--- src/rtl/ps2_scancode_decoder_if.sv ---
// Key-event output channel of the PS/2 scan code decoder: head event fields plus valid/ready.
interface ps2_scancode_decoder_if;
  logic [7:0] code_o;
  logic       extended_o;
  logic       break_o;
  logic       valid_o;
  logic       ready_i;

  modport master (output code_o, extended_o, break_o, valid_o, input ready_i);
  modport slave  (input code_o, extended_o, break_o, valid_o, output ready_i);
endinterface

--- src/rtl/ps2_scancode_decoder.sv ---
// Scan code set 2 decoder (E0/F0 prefixes, E1 Pause) feeding a key-event FIFO.
// Optional pressed-key bitmap suppressing typematic repeats: define PS2_SCANCODE_KEY_STATE_EN.
module ps2_scancode_decoder #(
  parameter int FIFO_DEPTH = 8
) (
  input  logic                   clk_i,
  input  logic                   rst_i,
  input  logic [7:0]             data_i,
  input  logic                   valid_i,
  output logic                   overflow_o,
  ps2_scancode_decoder_if.master ev
);

  localparam int PTR_W = $clog2(FIFO_DEPTH);
  localparam int CNT_W = PTR_W + 1;

  typedef enum logic [2:0] {IDLE, EXT, BRK, EXT_BRK, SKIP} state_t;

  typedef struct packed {
    logic [7:0] code;
    logic       ext;
    logic       brk;
  } event_t;

  function automatic logic is_status(input logic [7:0] b);
    case (b)
      8'h00, 8'hAA, 8'hEE, 8'hFA, 8'hFC, 8'hFE, 8'hFF: is_status = 1'b1;
      default:                                         is_status = 1'b0;
    endcase
  endfunction

  state_t             state_q, state_d;
  logic [2:0]         skip_q, skip_d;
  logic [PTR_W-1:0]   wr_ptr_q, wr_ptr_d, rd_ptr_q, rd_ptr_d;
  logic [CNT_W-1:0]   count_q, count_d;
  logic               overflow_q, overflow_d;
  event_t             mem_q [FIFO_DEPTH];
  event_t             mem_d [FIFO_DEPTH];

  event_t             cand_ev_s;
  logic               cand_s, pause_s, push_s, pop_s, full_s, push_ok_s;
  event_t             head_s;

  always_comb begin
    state_d   = state_q;
    skip_d    = skip_q;
    cand_s    = 1'b0;
    pause_s   = 1'b0;
    cand_ev_s = '0;
    if (valid_i) begin
      case (state_q)
        IDLE: begin
          if (data_i == 8'hE0) begin
            state_d = EXT;
          end else if (data_i == 8'hF0) begin
            state_d = BRK;
          end else if (data_i == 8'hE1) begin
            state_d = SKIP;
            skip_d  = 3'd7;
          end else if (!is_status(data_i)) begin
            cand_s    = 1'b1;
            cand_ev_s = '{code: data_i, ext: 1'b0, brk: 1'b0};
          end else begin
            state_d = IDLE;
          end
        end
        EXT: begin
          if (data_i == 8'hF0) begin
            state_d = EXT_BRK;
          end else if (data_i == 8'hE0) begin
            state_d = EXT;
          end else begin
            cand_s    = 1'b1;
            cand_ev_s = '{code: data_i, ext: 1'b1, brk: 1'b0};
            state_d   = IDLE;
          end
        end
        BRK: begin
          cand_s    = 1'b1;
          cand_ev_s = '{code: data_i, ext: 1'b0, brk: 1'b1};
          state_d   = IDLE;
        end
        EXT_BRK: begin
          cand_s    = 1'b1;
          cand_ev_s = '{code: data_i, ext: 1'b1, brk: 1'b1};
          state_d   = IDLE;
        end
        SKIP: begin
          // Pause payload is ignored; the last of its 7 trailing bytes emits one event
          skip_d = skip_q - 3'd1;
          if (skip_q == 3'd1) begin
            cand_s    = 1'b1;
            pause_s   = 1'b1;
            cand_ev_s = '{code: 8'hE1, ext: 1'b1, brk: 1'b0};
            state_d   = IDLE;
          end else begin
            state_d = SKIP;
          end
        end
        default: state_d = IDLE;
      endcase
    end else begin
      state_d = state_q;
    end
  end

  assign full_s = (count_q == CNT_W'(FIFO_DEPTH));

`ifdef PS2_SCANCODE_KEY_STATE_EN
  logic [511:0] key_q, key_d;
  logic [8:0]   key_idx_s;

  assign key_idx_s = {cand_ev_s.ext, cand_ev_s.code};

  always_comb begin
    key_d  = key_q;
    push_s = cand_s;
    if (cand_s && !pause_s) begin
      if (!cand_ev_s.brk) begin
        if (key_q[key_idx_s]) begin
          push_s = 1'b0;
        end else if (!full_s) begin
          key_d[key_idx_s] = 1'b1;
        end else begin
          key_d = key_q;
        end
      end else if (!full_s) begin
        key_d[key_idx_s] = 1'b0;
      end else begin
        key_d = key_q;
      end
    end else begin
      key_d = key_q;
    end
  end

  always_ff @(posedge clk_i) begin
    if (rst_i) begin
      key_q <= '0;
    end else begin
      key_q <= key_d;
    end
  end
`else
  assign push_s = cand_s;
`endif

  assign pop_s     = ev.valid_o & ev.ready_i;
  assign push_ok_s = push_s & ~full_s;

  always_comb begin
    wr_ptr_d   = wr_ptr_q;
    rd_ptr_d   = rd_ptr_q;
    mem_d      = mem_q;
    // A push into a full FIFO is lost even when a pop frees a slot this cycle
    overflow_d = overflow_q | (push_s & full_s);
    if (push_ok_s) begin
      mem_d[wr_ptr_q] = cand_ev_s;
      wr_ptr_d        = wr_ptr_q + PTR_W'(1);
    end else begin
      wr_ptr_d = wr_ptr_q;
    end
    if (pop_s) begin
      rd_ptr_d = rd_ptr_q + PTR_W'(1);
    end else begin
      rd_ptr_d = rd_ptr_q;
    end
    case ({push_ok_s, pop_s})
      2'b10:   count_d = count_q + CNT_W'(1);
      2'b01:   count_d = count_q - CNT_W'(1);
      default: count_d = count_q;
    endcase
  end

  always_ff @(posedge clk_i) begin
    if (rst_i) begin
      state_q    <= IDLE;
      skip_q     <= 3'd0;
      wr_ptr_q   <= '0;
      rd_ptr_q   <= '0;
      count_q    <= '0;
      overflow_q <= 1'b0;
    end else begin
      state_q    <= state_d;
      skip_q     <= skip_d;
      wr_ptr_q   <= wr_ptr_d;
      rd_ptr_q   <= rd_ptr_d;
      count_q    <= count_d;
      overflow_q <= overflow_d;
    end
  end

  always_ff @(posedge clk_i) begin
    mem_q <= mem_d;
  end

  // Storage is not reset, so head fields are forced to zero while the FIFO is empty
  assign head_s        = mem_q[rd_ptr_q];
  assign ev.valid_o    = (count_q != '0);
  assign ev.code_o     = ev.valid_o ? head_s.code : 8'h00;
  assign ev.extended_o = ev.valid_o ? head_s.ext : 1'b0;
  assign ev.break_o    = ev.valid_o ? head_s.brk : 1'b0;
  assign overflow_o    = overflow_q;

endmodule
--- src/flat_wrapper.sv ---
// flat-port wrapper written by rule: the top's interface ports become plain ports
module ps2_scancode_decoder_flat 
#(
  parameter int FIFO_DEPTH = 8
)
  (clk_i, rst_i, data_i, valid_i, overflow_o, ev_code_o, ev_extended_o, ev_break_o, ev_valid_o, ev_ready_i);
  ps2_scancode_decoder_if ev_i ();
  input  logic clk_i;
  input  logic rst_i;
  input  logic [7:0] data_i;
  input  logic valid_i;
  output logic overflow_o;
  output wire logic [$bits(ev_i.code_o)-1:0] ev_code_o;
  output wire logic [$bits(ev_i.extended_o)-1:0] ev_extended_o;
  output wire logic [$bits(ev_i.break_o)-1:0] ev_break_o;
  output wire logic [$bits(ev_i.valid_o)-1:0] ev_valid_o;
  input wire logic [$bits(ev_i.ready_i)-1:0] ev_ready_i;
  assign ev_code_o = ev_i.code_o;
  assign ev_extended_o = ev_i.extended_o;
  assign ev_break_o = ev_i.break_o;
  assign ev_valid_o = ev_i.valid_o;
  assign ev_i.ready_i = ev_ready_i;
  ps2_scancode_decoder #(.FIFO_DEPTH(FIFO_DEPTH)) u_core (.clk_i(clk_i), .rst_i(rst_i), .data_i(data_i), .valid_i(valid_i), .overflow_o(overflow_o), .ev(ev_i));
endmodule
--- config.mk ---
export PLATFORM = asap7
export DESIGN_NAME = ps2_scancode_decoder_flat
export DESIGN_NICKNAME = d
export VERILOG_FILES = /design/src/rtl/ps2_scancode_decoder_if.sv /design/src/rtl/ps2_scancode_decoder.sv /design/src/flat_wrapper.sv
export SDC_FILE = /design/constraint.sdc
export NUM_CORES = 1
export LEC_CHECK = 0
export BUFFER_PORTS_ARGS = -buffer_cell BUFx2_ASAP7_75t_R
export CORE_UTILIZATION = 55
export CORNER = TC
export CTS_CLUSTER_DIAMETER = 20
export DETAILED_ROUTE_END_ITERATION = 8
export PLACE_DENSITY = 0.8
export SLEW_MARGIN = 20
export SYNTH_ARGS = -nofsm -noshare
export SYNTH_HDL_FRONTEND = slang
export SYNTH_SLANG_ARGS = --single-unit
--- constraint.sdc ---
# times in ps, capacitances in fF
create_clock -name clk_i -period 790 [get_ports clk_i]
set_clock_uncertainty 20 [all_clocks]
set_input_delay 118.5 -clock clk_i [delete_from_list [all_inputs] [get_ports clk_i]]
set_output_delay 118.5 -clock clk_i [all_outputs]
set_load 5 [all_outputs]
; After elaboration in Yosys (flattened, before gate mapping)
; Index checks and enable logic that the tools add are counted.
[totals]
n_memories = 0
register_bits = 97
latch_bits = 0
mem_bits_rw = 0
inputBits = 12
mem_bits_ro = 0
wordCells = 122
output_inout_bits = 12
[classes]
div_mod_pow = 0
bitwise_logic = 7
shift = 0
mux = 46
n_mul = 0
add_sub_neg = 5
n_lt_le_gt_ge = 3
eq_ne = 21
reduce_logical = 10
[ops]
columns = op, n
row1 = 2-to-1 mux 10 bit, 11
row2 = bitwise mux 80 bit, 1
row3 = "== test 8 bit, second input constant", 9
row4 = case mux 10 bit (5 select lines), 1
row5 = binary-select mux 10 bit (select 3 bit), 1
row6 = demux 10 bit (select 3 bit), 1
row7 = 2-to-1 mux 3 bit, 9
row8 = 2-to-1 mux 1 bit, 17
row9 = case mux 3 bit (3 select lines), 1
row10 = "greater-or-equal comparator 4 bit, second input constant", 2
row11 = zero test 8 bit, 1
row12 = 2-to-1 mux 8 bit, 1
row13 = NOT 3 -> 4 bit, 2
row14 = case mux 4 bit (2 select lines), 1
row15 = OR reduction 7 bit, 1
row16 = "adder 3 x 1 -> 3 bit, second input constant", 2
row17 = "== test 3 x 1 -> 1 bit, second input constant", 2
row18 = "== test 3 x 2 -> 1 bit, second input constant", 2
row19 = case mux 3 bit (2 select lines), 1
row20 = "inequality test 5 x 1 -> 1 bit, second input constant", 1
row21 = AND reduction 5 bit, 1
row22 = "adder 4 x 1 -> 4 bit, second input constant", 1
row23 = "== test 4 bit, second input constant", 1
row24 = "< comparator 4 x 1 -> 1 bit, second input constant", 1
row25 = 17 further kinds, 21

; Logic depth before layout (Yosys ltp)
; Gate-level depths: netlist of run 1.
[logic_depth]
depth_word = 17
mapped_depth = 12
depth_no_buf = 11

; Worst setup path after synthesis of run 1
; No wires, ideal clock.
[synth_path]
kind = in2reg
start = input port data_i[2]
end = register u_core.count_q[1]
slack_ps = 350.8
setup_time_ps = 6.8
t_arrival_ps = 412.4
cell_stages = 10
n_path_buf = 0
cell_sequence = OR4x1 -> OR3x1 -> AO21x2 -> NAND2x2 -> NAND2x1 -> NOR2x1 -> FAx1 -> INVx1 -> AO221x1 -> OA211x2
[synth_between]
elab_chain_len = 17
[synth_rtl]
columns = item, line
row1 = from (decl), flat_wrapper.sv:10  ; input logic [7:0] data_i;
row2 = == test 8 bit / zero test 8 bit (equally long branches), ps2_scancode_decoder.sv:26  ; case (b)
row3 = OR reduction 7 bit, ps2_scancode_decoder.sv:26
row4 = 2-to-1 mux 1 bit, ps2_scancode_decoder.sv:26
row5 = 2-to-1 mux 1 bit, ps2_scancode_decoder.sv:57  ; end else if (data_i == 8'hE1) begin
row6 = 2-to-1 mux 1 bit, ps2_scancode_decoder.sv:55  ; end else if (data_i == 8'hF0) begin
row7 = 2-to-1 mux 1 bit, ps2_scancode_decoder.sv:53  ; if (data_i == 8'hE0) begin
row8 = 2-to-1 mux 1 bit, ps2_scancode_decoder.sv:51  ; case (state_q)
row9 = 2-to-1 mux 1 bit, ps2_scancode_decoder.sv:50  ; if (valid_i) begin
row10 = 2-to-1 mux 1 bit, ps2_scancode_decoder.sv:60  ; end else if (!is_status(data_i)) begin
row11 = 2-to-1 mux 1 bit, ps2_scancode_decoder.sv:57
row12 = 2-to-1 mux 1 bit, ps2_scancode_decoder.sv:55
row13 = 2-to-1 mux 1 bit, ps2_scancode_decoder.sv:53
row14 = case mux 1 bit (4 select lines) *, ps2_scancode_decoder.sv:51
row15 = 2-to-1 mux 1 bit *, ps2_scancode_decoder.sv:50
row16 = bitwise AND 1 bit *, ps2_scancode_decoder.sv:149  ; assign push_ok_s = push_s & ~full_s;
row17 = == test 2 x 1 -> 1 bit / == test 2 bit (equally long branches), ps2_scancode_decoder.sv:168  ; case ({push_ok_s, pop_s})
row18 = case mux 4 bit (2 select lines) / nonzero test 2 bit (equally long branches), -
row19 = to (signal assigned), ps2_scancode_decoder.sv:188  ; count_q <= count_d;
row20 = to (decl), ps2_scancode_decoder.sv:35  ; logic [CNT_W-1:0] count_q, count_d;
; Mark *: on every way between the ends. The rest lies on a longest branch, timed or not. The select of a mux whose other input is x is not followed.
; A chain may end at the register's enable or synchronous reset.

; Worst setup path after layout of run 1
[layout_path]
start = register u_core.rd_ptr_q[0]
end = output port ev_code_o[7]
[layout_between]
elab_chain_len = 5
[layout_rtl]
columns = item, line
row1 = from (decl), ps2_scancode_decoder.sv:34  ; logic [PTR_W-1:0] wr_ptr_q, wr_ptr_d, rd_ptr_q, rd_ptr_d;
row2 = from (signal assigned), ps2_scancode_decoder.sv:187  ; rd_ptr_q <= rd_ptr_d;
row3 = NOT 3 -> 4 bit (not written as such), ps2_scancode_decoder.sv:198  ; assign head_s = mem_q[rd_ptr_q];
row4 = binary-select mux 10 bit (select 3 bit), ps2_scancode_decoder.sv:198
row5 = 2-to-1 mux 10 bit (not written as such) (2 in series), ps2_scancode_decoder.sv:198
row6 = 2-to-1 mux 8 bit, ps2_scancode_decoder.sv:200  ; assign ev.code_o = ev.valid_o ? head_s.code : 8'h00;
row7 = to (decl), flat_wrapper.sv:13  ; output wire logic [$bits(ev_i.code_o)-1:0] ev_code_o;
; No other way between the ends. The select of a mux whose other input is x is not followed.

==> results.py, run 1 <==
metrics = {
    "worst_hold_path": {
        "hold_path.class": "reg2reg",
    },
    "detailed_routing": {
        "m4_length_um": 127,
        "wl_per_cell_um": 2.03,
        "vias": 5129,
        "viasPerCell": 7.41,
        "wl_m2_um": 548,
        "first_pass_iters": 4,
        "wl_m3_um": 705,
        "drc": 0,
        "drt-initial-drc-count": 156,
        "drt-total-wl_um": 1400,
        "postRouteAntennaNets": 0,
    },
    "clock_tree": {
        "clock_latency_ps": 67,
        "clk_pin_slew_ps": 27,
        "postCtsHoldBufs": 0,
        "cts_buffers": 9,
        "clock_sinks": 97,
        "cts_root_buf": "BUFx4",
        "cts_resized": 0,
        "htreeDepth": 3,
        "cts_buffer_depth": 2,
        "cts_tree": "done",
        "post-cts-setup-buffers": 0,
    },
    "sta": {
        "rsz0062_at_grt": "no",
        "setup_viol": 0,
        "hold_violations": 0,
        "fin_tns_setup_ps": 0,
        "timing.final.crit_share_pct": 74.4,
        "min_period_ps": 588,
        "worst_hold_slack_ps": 44.9,
        "max_freq_ghz": 1.70,
        "tightest_slew_ps": 228,
        "slew_headroom_pct": 28.9,
        "drv_slew": 0,
    },
    "floorplan": {
        "core_um2": 131,
        "std_cell_rows": 42,
        "start_util_pct": 56.6,
        "ios": 24,
        "die_h_um": 13.6,
        "die_w_um": 13.6,
        "die_area_um2": 185,
    },
    "layout": {
        "num-nets-final": 616,
        "area_delta_synth_final_pct": 4.09,
        "drive_above_1_share_pct": 36.5,
        "fillers": 660,
        "final_cell_mix": "106 x NAND2x1, 96 x DFFHQNx1, 90 x OA21x2, 68 x INVx1, 50 x OA211x2",
        "antennaDiodeCount": 0,
        "utilization_pct": 58.9,
        "mostFrequentLayoutCell": "NAND2x1",
    },
    "critical_path": {
        "cp-end-kind": "primary output",
        "worstPathRequired_ps": 652,
        "critPathMaxFanout": 53,
        "worstSetupPathType": "reg2out",
        "cp_top_family": "flip-flops",
        "slowest_stage": "DFFHQNx2",
        "worstSetupStartpointType": "register",
        "crit_buf_inv": 2,
        "cp.arrival_ps": 449,
        "cp_slowest_stage_delay_ps": 155,
        "path_cells": "BUFx3, NAND2x1, OA211x2, OR3x1, AND3x1, BUFx2",
    },
    "synth": {
        "ys_seq_area_share_pct": 38.1,
        "synth_area_per_cell_um2": 0.122,
        "synth_area_um2": 74.2,
        "synth_seq_cells": 97,
        "synth_nets": 622,
        "synthCells": 609,
        "ys.warnings.count": 1,
        "yosys.cell_types.count": 32,
    },
    "run": {
        "cap_violations": 0,
    },
    "placement": {
        "hpwl_um": 970,
        "gp_congestion": 0.577,
        "io_buffer_count": 23,
    },
    "power": {
        "ir_drop_v": 0.00184,
        "power_density_nw_per_um2": 6460,
        "power.leakage_nw": 70.6,
    },
    "grt": {
        "grt_pass1_vias": 4771,
        "grt_max_degree": 54,
        "grt-ovfl-total": 0,
        "grt_usage_pct": 9.79,
        "grt_pass1_wl_um": 2290,
    },
    "run_status": {
        "run_status": "finished, final reports clean",
    },
}
-- tightest hold or removal path, cell delays in order, from the launching register on --
cell	delay [ps]
DFFHQNx1	56
NAND2x1	10
OA21x2	16
-- metal layers --
| metal | vias up | GRT usage (%) | share of wire (%) |
|---|---|---|---|
| M1 | 2048 | - | - |
| M2 | 2801 | 23.2 | 39 |
| M3 | 261 | 19.8 | 50 |
| M4 | 19 | 2.08 | 9.1 |
| M5 | 0 | 2.54 | 1.5 |
| M6 | 0 | 0 | 0 |
| M7 | - | 0 | 0 |
-- worst paths after layout --
| path | start | slack (ps) | cells after the start | end |
|---|---|---|---|---|
| worst max register to register | u_core.state_q[2]$_SDFFE_PP0P_ | 350 | 11 | u_core.count_q[2]$_SDFFE_PP0P_ |
| worst max-delay path | u_core.rd_ptr_q[0]$_SDFFE_PP0P_ | 202 | 6 | ev_code_o[7] |
| worst min register to register | u_core.mem_q[27]$_DFFE_PP_ | 45 | 2 | u_core.mem_q[27]$_DFFE_PP_ |
| worst min-delay path | u_core.mem_q[27]$_DFFE_PP_ | 45 | 2 | u_core.mem_q[27]$_DFFE_PP_ |
-- cell families (layout without fill, tap and decap cells) --
group           after synthesis  in the layout  synth area share (%)
xor+xnor                      3              3                 0.649
fa+ha+maj                     2              2                 0.452
simple gates                211            211                  25.4
compound gates              186            186                  27.1
flops                        97             97                  38.1
buf+inv                     110            109                  8.27
-- where the power goes --
group	internal [W]	leakage, nW	switching [W]	total, W
Combinational	0.0000952	46.6	0.0000814	0.000177
Clock	0.0000434	2.40	0.0000458	0.0000892
Sequential	0.000199	21.6	0.0000337	0.000233
Total	0.000338	70.6	0.000161	0.000499
-- area by class of cell --
class / instances / area (um2) / share of cell area [%]
Sequential cell: 97 / 28.3 / 36.7
Clock buffer: 16 / 1.91 / 2.47
Timing Repair Buffer: 24 / 1.76 / 2.28
Tap cell: 84 / 2.45 / 3.17
Inverter: 69 / 3.03 / 3.93
Multi-Input combinational cell: 402 / 39.8 / 51.5
-- flip-flops by register name, indices dropped and copies added (netlist names) --
name	cells
u_core.count_q	4
u_core.mem_q	80
u_core.overflow_o	1
u_core.rd_ptr_q	3
u_core.skip_q	3
u_core.state_q	3
u_core.wr_ptr_q	3
-- cell usage after synthesis (all sizes together) --
cell type	number	share of area, %
AND2	15	1.8
AND3	21	2.5
AND4	5	0.69
AND5	2	0.31
AO21	30	3.8
AO211	1	0.31
AO221	3	0.59
AOI21	6	0.94
AOI22	1	0.20
AOI221	2	0.55
BUF	41	4.2
DFFHQN	97	38
FA	1	0.28
INV	69	4.1
MAJ	1	0.18
NAND2	107	13
NAND3	1	0.22
NOR2	7	0.83
OA21	90	12
OA211	50	7.9
OAI21	3	0.47
OR2	6	0.71
OR3	40	4.7
OR4	6	0.83
OR5	1	0.16
XNOR2	2	0.43
XOR2	1	0.22
-- stage by stage --
step	area (um2)	std cells	setup slack [ps]	total power, W
floorplan	74.2	609	351	0.000393
global placement	75.3	676	289	0.000413
detailed placement	75.3	676	283	0.000416
CTS	77.2	692	207	0.000500
global route	77.2	692	185	0.000515
finish	77.2	692	202	0.000499
(Power assumes the default switching activity.)
==> run 2, diff against run 1 <==
==> constraint.sdc (replaced) <==
# times in ps, capacitances in fF
create_clock -name clk_i -period 610 [get_ports clk_i]
set_clock_uncertainty 20 [all_clocks]
set_input_delay 91.5 -clock clk_i [delete_from_list [all_inputs] [get_ports clk_i]]
set_output_delay 91.5 -clock clk_i [all_outputs]
set_load 5 [all_outputs]
==> results.py, run 2 (synthesis gave the netlist of run 1 again) <==
metrics = {
    "floorplan": {
        "core_um2": 131,
        "start_util_pct": 56.6,
        "ios": 24,
        "die_h_um": 13.6,
        "die_area_um2": 185,
        "die_w_um": 13.6,
        "std_cell_rows": 42,
    },
    "clock_tree": {
        "clock_sinks": 97,
        "cts_root_buf": "BUFx4",
        "cts_tree": "done",
        "cts_buffers": 9,
        "clock_latency_ps": 67,
        "postCtsHoldBufs": 0,
        "clk_pin_slew_ps": 29,
        "cts_resized": 0,
        "post-cts-setup-buffers": 0,
        "htreeDepth": 3,
        "cts_buffer_depth": 2,
    },
    "placement": {
        "dp.cells": 677,
        "post-place-ws_ps": 147,
        "io_buffer_count": 23,
        "hpwl_um": 946,
        "gp_congestion": 0.550,
    },
    "critical_path": {
        "slowest_stage": "DFFHQNx2",
        "critPathMaxFanout": 83,
        "r2r_slack_ps": 171,
        "path_cells": "BUFx6f, NAND2x1, OA211x2, OR3x1, AND3x1, BUFx2",
        "rr_worst_depth": 11,
        "r2r_end": "u_core.count_q[2]$_SDFFE_PP0P_",
        "cp_slowest_stage_delay_ps": 64,
        "cp-end-kind": "primary output",
        "cp.arrival_ps": 360,
        "worstReg2RegStart": "u_core.state_q[2]$_SDFFE_PP0P_",
        "worstSetupPathType": "reg2out",
        "worstPathRequired_ps": 499,
        "worstSetupStartpointType": "register",
    },
    "sta": {
        "rsz0062_at_grt": "no",
        "fin_ws_ps": 139,
        "timing.final.crit_share_pct": 77.2,
        "max_freq_ghz": 2.12,
        "fin_tns_setup_ps": 0,
        "hold_violations": 0,
        "min_period_ps": 471,
        "setup_viol": 0,
        "tightest_slew_ps": 203,
        "slew_headroom_pct": 36.5,
        "drv_slew": 0,
    },
    "detailed_routing": {
        "first_pass_iters": 4,
        "drt-total-wl_um": 1410,
        "wl_per_cell_um": 2.03,
        "drc": 0,
        "viasPerCell": 7.59,
        "postRouteAntennaNets": 0,
        "vias": 5261,
        "drt-initial-drc-count": 130,
    },
    "grt": {
        "grt-ovfl-total": 0,
        "grt_pass1_vias": 4718,
        "grt_pass1_wl_um": 2240,
        "grt_usage_pct": 9.62,
        "grt_max_degree": 84,
    },
    "layout": {
        "num-nets-final": 617,
        "area_delta_synth_final_pct": 4.80,
        "regMostFlops": "u_core.mem_q",
        "largest_reg_flops": 80,
        "drive_above_1_share_pct": 36.6,
        "final_cell_mix": "106 x NAND2x1, 96 x DFFHQNx1, 90 x OA21x2, 68 x INVx1, 50 x OA211x2",
        "mostFrequentLayoutCell": "NAND2x1",
        "utilization_pct": 59.3,
        "antennaDiodeCount": 0,
        "final_cells": 693,
        "top_regs": "u_core.mem_q: 80 flops, u_core.count_q: 4 flops",
    },
    "worst_hold_path": {
        "whs_endpoint": "u_core.state_q[2]$_SDFFE_PP0P_",
        "hold_path.class": "in2reg",
        "hold_depth": 2,
        "hp-start": "rst_i",
    },
    "power": {
        "power_density_nw_per_um2": 8540,
        "ir_drop_v": 0.00328,
        "power.leakage_nw": 71.6,
    },
    "run_status": {
        "run_status": "finished, final reports clean",
    },
    "run": {
        "cap_violations": 0,
    },
}
## run 2: cell types whose count changed in the layout (fill, tap and decap cells not counted)
| cell | delta |
|---|---|
| BUFx2 | -1 |
| BUFx10 | -3 |
| BUFx24 | +2 |
| BUFx6f | +1 |
| INVx5 | +3 |
| BUFx4f | -1 |
## run 2: layout make-up
type | count | area, um2
tap | 84 | 2.45
clock inverter | 3 | 0.306
clock buffer | 13 | 1.98
multi-input combinational | 402 | 39.8
inverter | 69 | 3.03
sequential | 97 | 28.3
fill | 705 | 53.3
timing repair buffer | 25 | 1.91
## run 2: how the worst max path moves through the flow
stage | from | to | cells after the start
3_3_place_gp | data_i[3] | u_core.mem_q[46]$_DFFE_PP_ | 8
6_report | u_core.rd_ptr_q[0]$_SDFFE_PP0P_ | ev_code_o[1] | 6
2_1_floorplan | data_i[2] | u_core.count_q[1]$_SDFFE_PP0P_ | 10
5_1_grt | u_core.rd_ptr_q[0]$_SDFFE_PP0P_ | ev_code_o[1] | 6
4_1_cts | u_core.rd_ptr_q[0]$_SDFFE_PP0P_ | ev_code_o[1] | 6
3_5_place_dp | data_i[3] | u_core.count_q[2]$_SDFFE_PP0P_ | 12
## run 2: critical path, delay by kind of cell, from the launching register on
family                 cells  cell delay, ps
flip-flops                 1              64
AO/OA/AOI/OAI              1              33
AND/OR/NAND/NOR            3              82
buffers and inverters      2              72
## run 2: metrics by stage
step                hold WS (ps)  cell area [um2]  total power [W]
floorplan                   44.3             74.2         0.000509
global placement            45.5             75.5         0.000535
detailed placement          45.3             75.5         0.000538
CTS                         22.1             77.7         0.000665
global route                18.4             77.7         0.000684
finish                      23.7             77.7         0.000664
## run 2: routing by layer
| metal | vias to the layer above | wire length (um) | global-route usage (%) | share of wire (%) |
|---|---|---|---|---|
| M7 | - | 0 | 0 | 0 |
| M6 | 0 | 0 | 0 | 0 |
| M5 | 0 | 19 | 2.10 | 1.4 |
| M4 | 24 | 130 | 2.36 | 9.3 |
| M3 | 300 | 693 | 19.6 | 49 |
| M2 | 2887 | 561 | 22.7 | 40 |
| M1 | 2050 | - | - | - |
## run 2: power breakdown
part	switching [W]	leakage, nW	internal, W
Combinational	0.000119	46.9	0.000124
Clock	0.0000666	3.10	0.0000669
Sequential	0.0000298	21.6	0.000258
==> run 3, diff against run 2 <==
==> constraint.sdc (replaced) <==
# times in ps, capacitances in fF
create_clock -name clk_i -period 450 [get_ports clk_i]
set_clock_uncertainty 20 [all_clocks]
set_input_delay 67.5 -clock clk_i [delete_from_list [all_inputs] [get_ports clk_i]]
set_output_delay 67.5 -clock clk_i [all_outputs]
set_load 5 [all_outputs]
==> results.py, run 3 (synthesis gave the netlist of run 1 again) <==
metrics = {
    "placement": {
        "io_buffer_count": 23,
        "gp_congestion": 0.547,
        "dp.cells": 691,
        "hpwl_um": 957,
    },
    "sta": {
        "max_freq_ghz": 2.29,
        "drv_slew": 0,
        "timing.final.crit_share_pct": 97.2,
        "rsz0062_at_grt": "no",
        "fin_tns_setup_ps": 0,
        "slew_headroom_pct": 53.4,
        "tightest_slew_ps": 149,
        "worst_hold_slack_ps": 15.7,
        "hold_violations": 0,
        "setup_viol": 0,
        "min_period_ps": 437,
    },
    "detailed_routing": {
        "drc": 0,
        "drt-total-wl_um": 1410,
        "wl_m2_um": 547,
        "drt-initial-drc-count": 115,
        "first_pass_iters": 4,
        "vias": 5298,
        "viasPerCell": 7.48,
        "wl_per_cell_um": 1.98,
        "postRouteAntennaNets": 0,
        "wl_m3_um": 702,
        "highest_layer": "M5",
        "m4_length_um": 131,
    },
    "layout": {
        "final_cell_mix": "102 x NAND2x1, 96 x DFFHQNx1, 90 x OA21x2, 68 x INVx1, 50 x OA211x2",
        "regMostFlops": "u_core.mem_q",
        "fillers": 677,
        "top_regs": "u_core.mem_q: 80 flops, u_core.count_q: 4 flops",
        "drive_above_1_share_pct": 38.8,
        "area_delta_synth_final_pct": 6.76,
        "antennaDiodeCount": 0,
        "mostFrequentLayoutCell": "NAND2x1",
        "num-nets-final": 632,
        "final_cells": 708,
        "largest_reg_flops": 80,
    },
    "power": {
        "pwr-share-comb_pct": 37.5,
        "clockPowerShare_pct": 18.7,
        "netSwitchingFraction_pct": 32.7,
        "pwr-share-seq_pct": 43.8,
        "ir_drop_v": 0.00479,
        "power_density_nw_per_um2": 11300,
        "power_switching_w": 0.000292,
        "power.leakage_nw": 74.6,
        "intPower_w": 0.000602,
    },
    "floorplan": {
        "die_w_um": 13.6,
        "core_um2": 131,
        "die_area_um2": 185,
        "ios": 24,
        "start_util_pct": 56.6,
        "die_h_um": 13.6,
        "std_cell_rows": 42,
    },
    "clock_tree": {
        "clock_sinks": 97,
        "post-cts-setup-buffers": 0,
        "clk_pin_slew_ps": 29,
        "cts_buffer_depth": 2,
        "htreeDepth": 3,
        "cts_tree": "done",
        "clock_latency_ps": 67,
        "cts_buffers": 9,
        "cts_root_buf": "BUFx4",
    },
    "critical_path": {
        "cp_top_family": "simple AND/OR/NAND/NOR gates",
        "worstPathRequired_ps": 363,
        "r2r_slack_ps": 33,
        "rr_worst_depth": 11,
        "worstSetupStartpointType": "register",
        "startpoint": "u_core.rd_ptr_q[0]$_SDFFE_PP0P_",
        "worstReg2RegStart": "u_core.state_q[1]$_SDFFE_PP0P_",
        "path_cells": "BUFx10, NAND2x1, OA211x2, OR3x1, AND3x1, BUFx2",
        "r2r_end": "u_core.count_q[2]$_SDFFE_PP0P_",
        "cp.depth": 6,
        "critPathCapture": "ev_code_o[3]",
        "cp.arrival_ps": 350,
        "worstSetupPathType": "reg2out",
        "slowest_stage": "DFFHQNx2",
        "cp_slowest_stage_delay_ps": 64,
        "crit_buf_inv": 2,
        "critPathMaxFanout": 83,
        "cp-end-kind": "primary output",
    },
    "grt": {
        "grt_usage_pct": 9.75,
        "grt-ovfl-total": 0,
        "grt_pass1_wl_um": 2300,
        "grt_pass1_vias": 4876,
        "grt_max_degree": 84,
    },
    "run": {
        "cap_violations": 0,
    },
    "worst_hold_path": {
        "hold_path.class": "in2reg",
        "hold_depth": 3,
    },
    "run_status": {
        "run_status": "finished, final reports clean",
    },
}
[run 3: cell type report]
type | instances | area [um2] | area share (%)
sequential | 97 | 28.3 | 35.7
inverter | 69 | 3.03 | 3.83
clock buffer | 14 | 1.87 | 2.36
tap | 84 | 2.45 | 3.09
clock inverter | 2 | 0.175 | 0.221
timing repair buffer | 40 | 3.38 | 4.27
multi-input combinational | 402 | 40.0 | 50.5
[run 3: stage by stage]
step | setup WS, ps | cell area, um2 | power (W) | util, %
finish | 12.8 | 79.2 | 0.000894 | 60.4
global route | 18.1 | 79.2 | 0.000921 | 60.4
CTS | 21.7 | 78.9 | 0.000890 | 60.2
detailed placement | 25.8 | 76.8 | 0.000732 | 58.6
global placement | 35.1 | 76.8 | 0.000728 | 58.6
floorplan | 52.3 | 74.2 | 0.000690 | -
[run 3: worst min-delay path by stage]
stage | from | endpoint | slack, ps
4_1_cts | rst_i | u_core.count_q[3]$_SDFFE_PP0P_ | 14
5_1_grt | rst_i | u_core.state_q[1]$_SDFFE_PP0P_ | 13
3_3_place_gp | u_core.mem_q[63]$_DFFE_PP_ | u_core.mem_q[63]$_DFFE_PP_ | 45
3_5_place_dp | u_core.mem_q[65]$_DFFE_PP_ | u_core.mem_q[65]$_DFFE_PP_ | 45
2_1_floorplan | u_core.mem_q[20]$_DFFE_PP_ | u_core.mem_q[20]$_DFFE_PP_ | 44
6_report | rst_i | u_core.count_q[3]$_SDFFE_PP0P_ | 16
[run 3: timing repair]
item | CTS | global route
setup endpoints to repair | 0 | 3
gates resized for setup | 0 | 6
hold buffers | 1 | 0
endpoints found under the hold margin | 3 | 0
[run 3: metal layers]
layer | vias up | GRT usage (%)
M1 | 2080 | -
M2 | 2919 | 22.6
M3 | 281 | 20.0
M4 | 18 | 2.38
M5 | 0 | 2.47
M6 | 0 | 0
M7 | - | 0
[run 3: power groups by stage]
stage | clock [W] | sequential [W] | combinational (W)
2_1_floorplan | 0 | 0.000398 | 0.000293
3_3_place_gp | 0 | 0.000401 | 0.000327
3_5_place_dp | 0 | 0.000402 | 0.000330
4_1_cts | 0.000168 | 0.000390 | 0.000332
5_1_grt | 0.000176 | 0.000394 | 0.000350
6_report | 0.000168 | 0.000391 | 0.000335
[run 3: worst register-to-register path, stage delays in order, from the launching register on]
cell and delay [ps]:
DFFHQNx1 75, AND2x2 32, AND5x1 54, AO21x2 30
NAND2x2 11, NAND2x1 24, NOR2x1 23, FAx1 35
INVx1 17, OA211x2 39, OA21x2 24, OR3x1 29
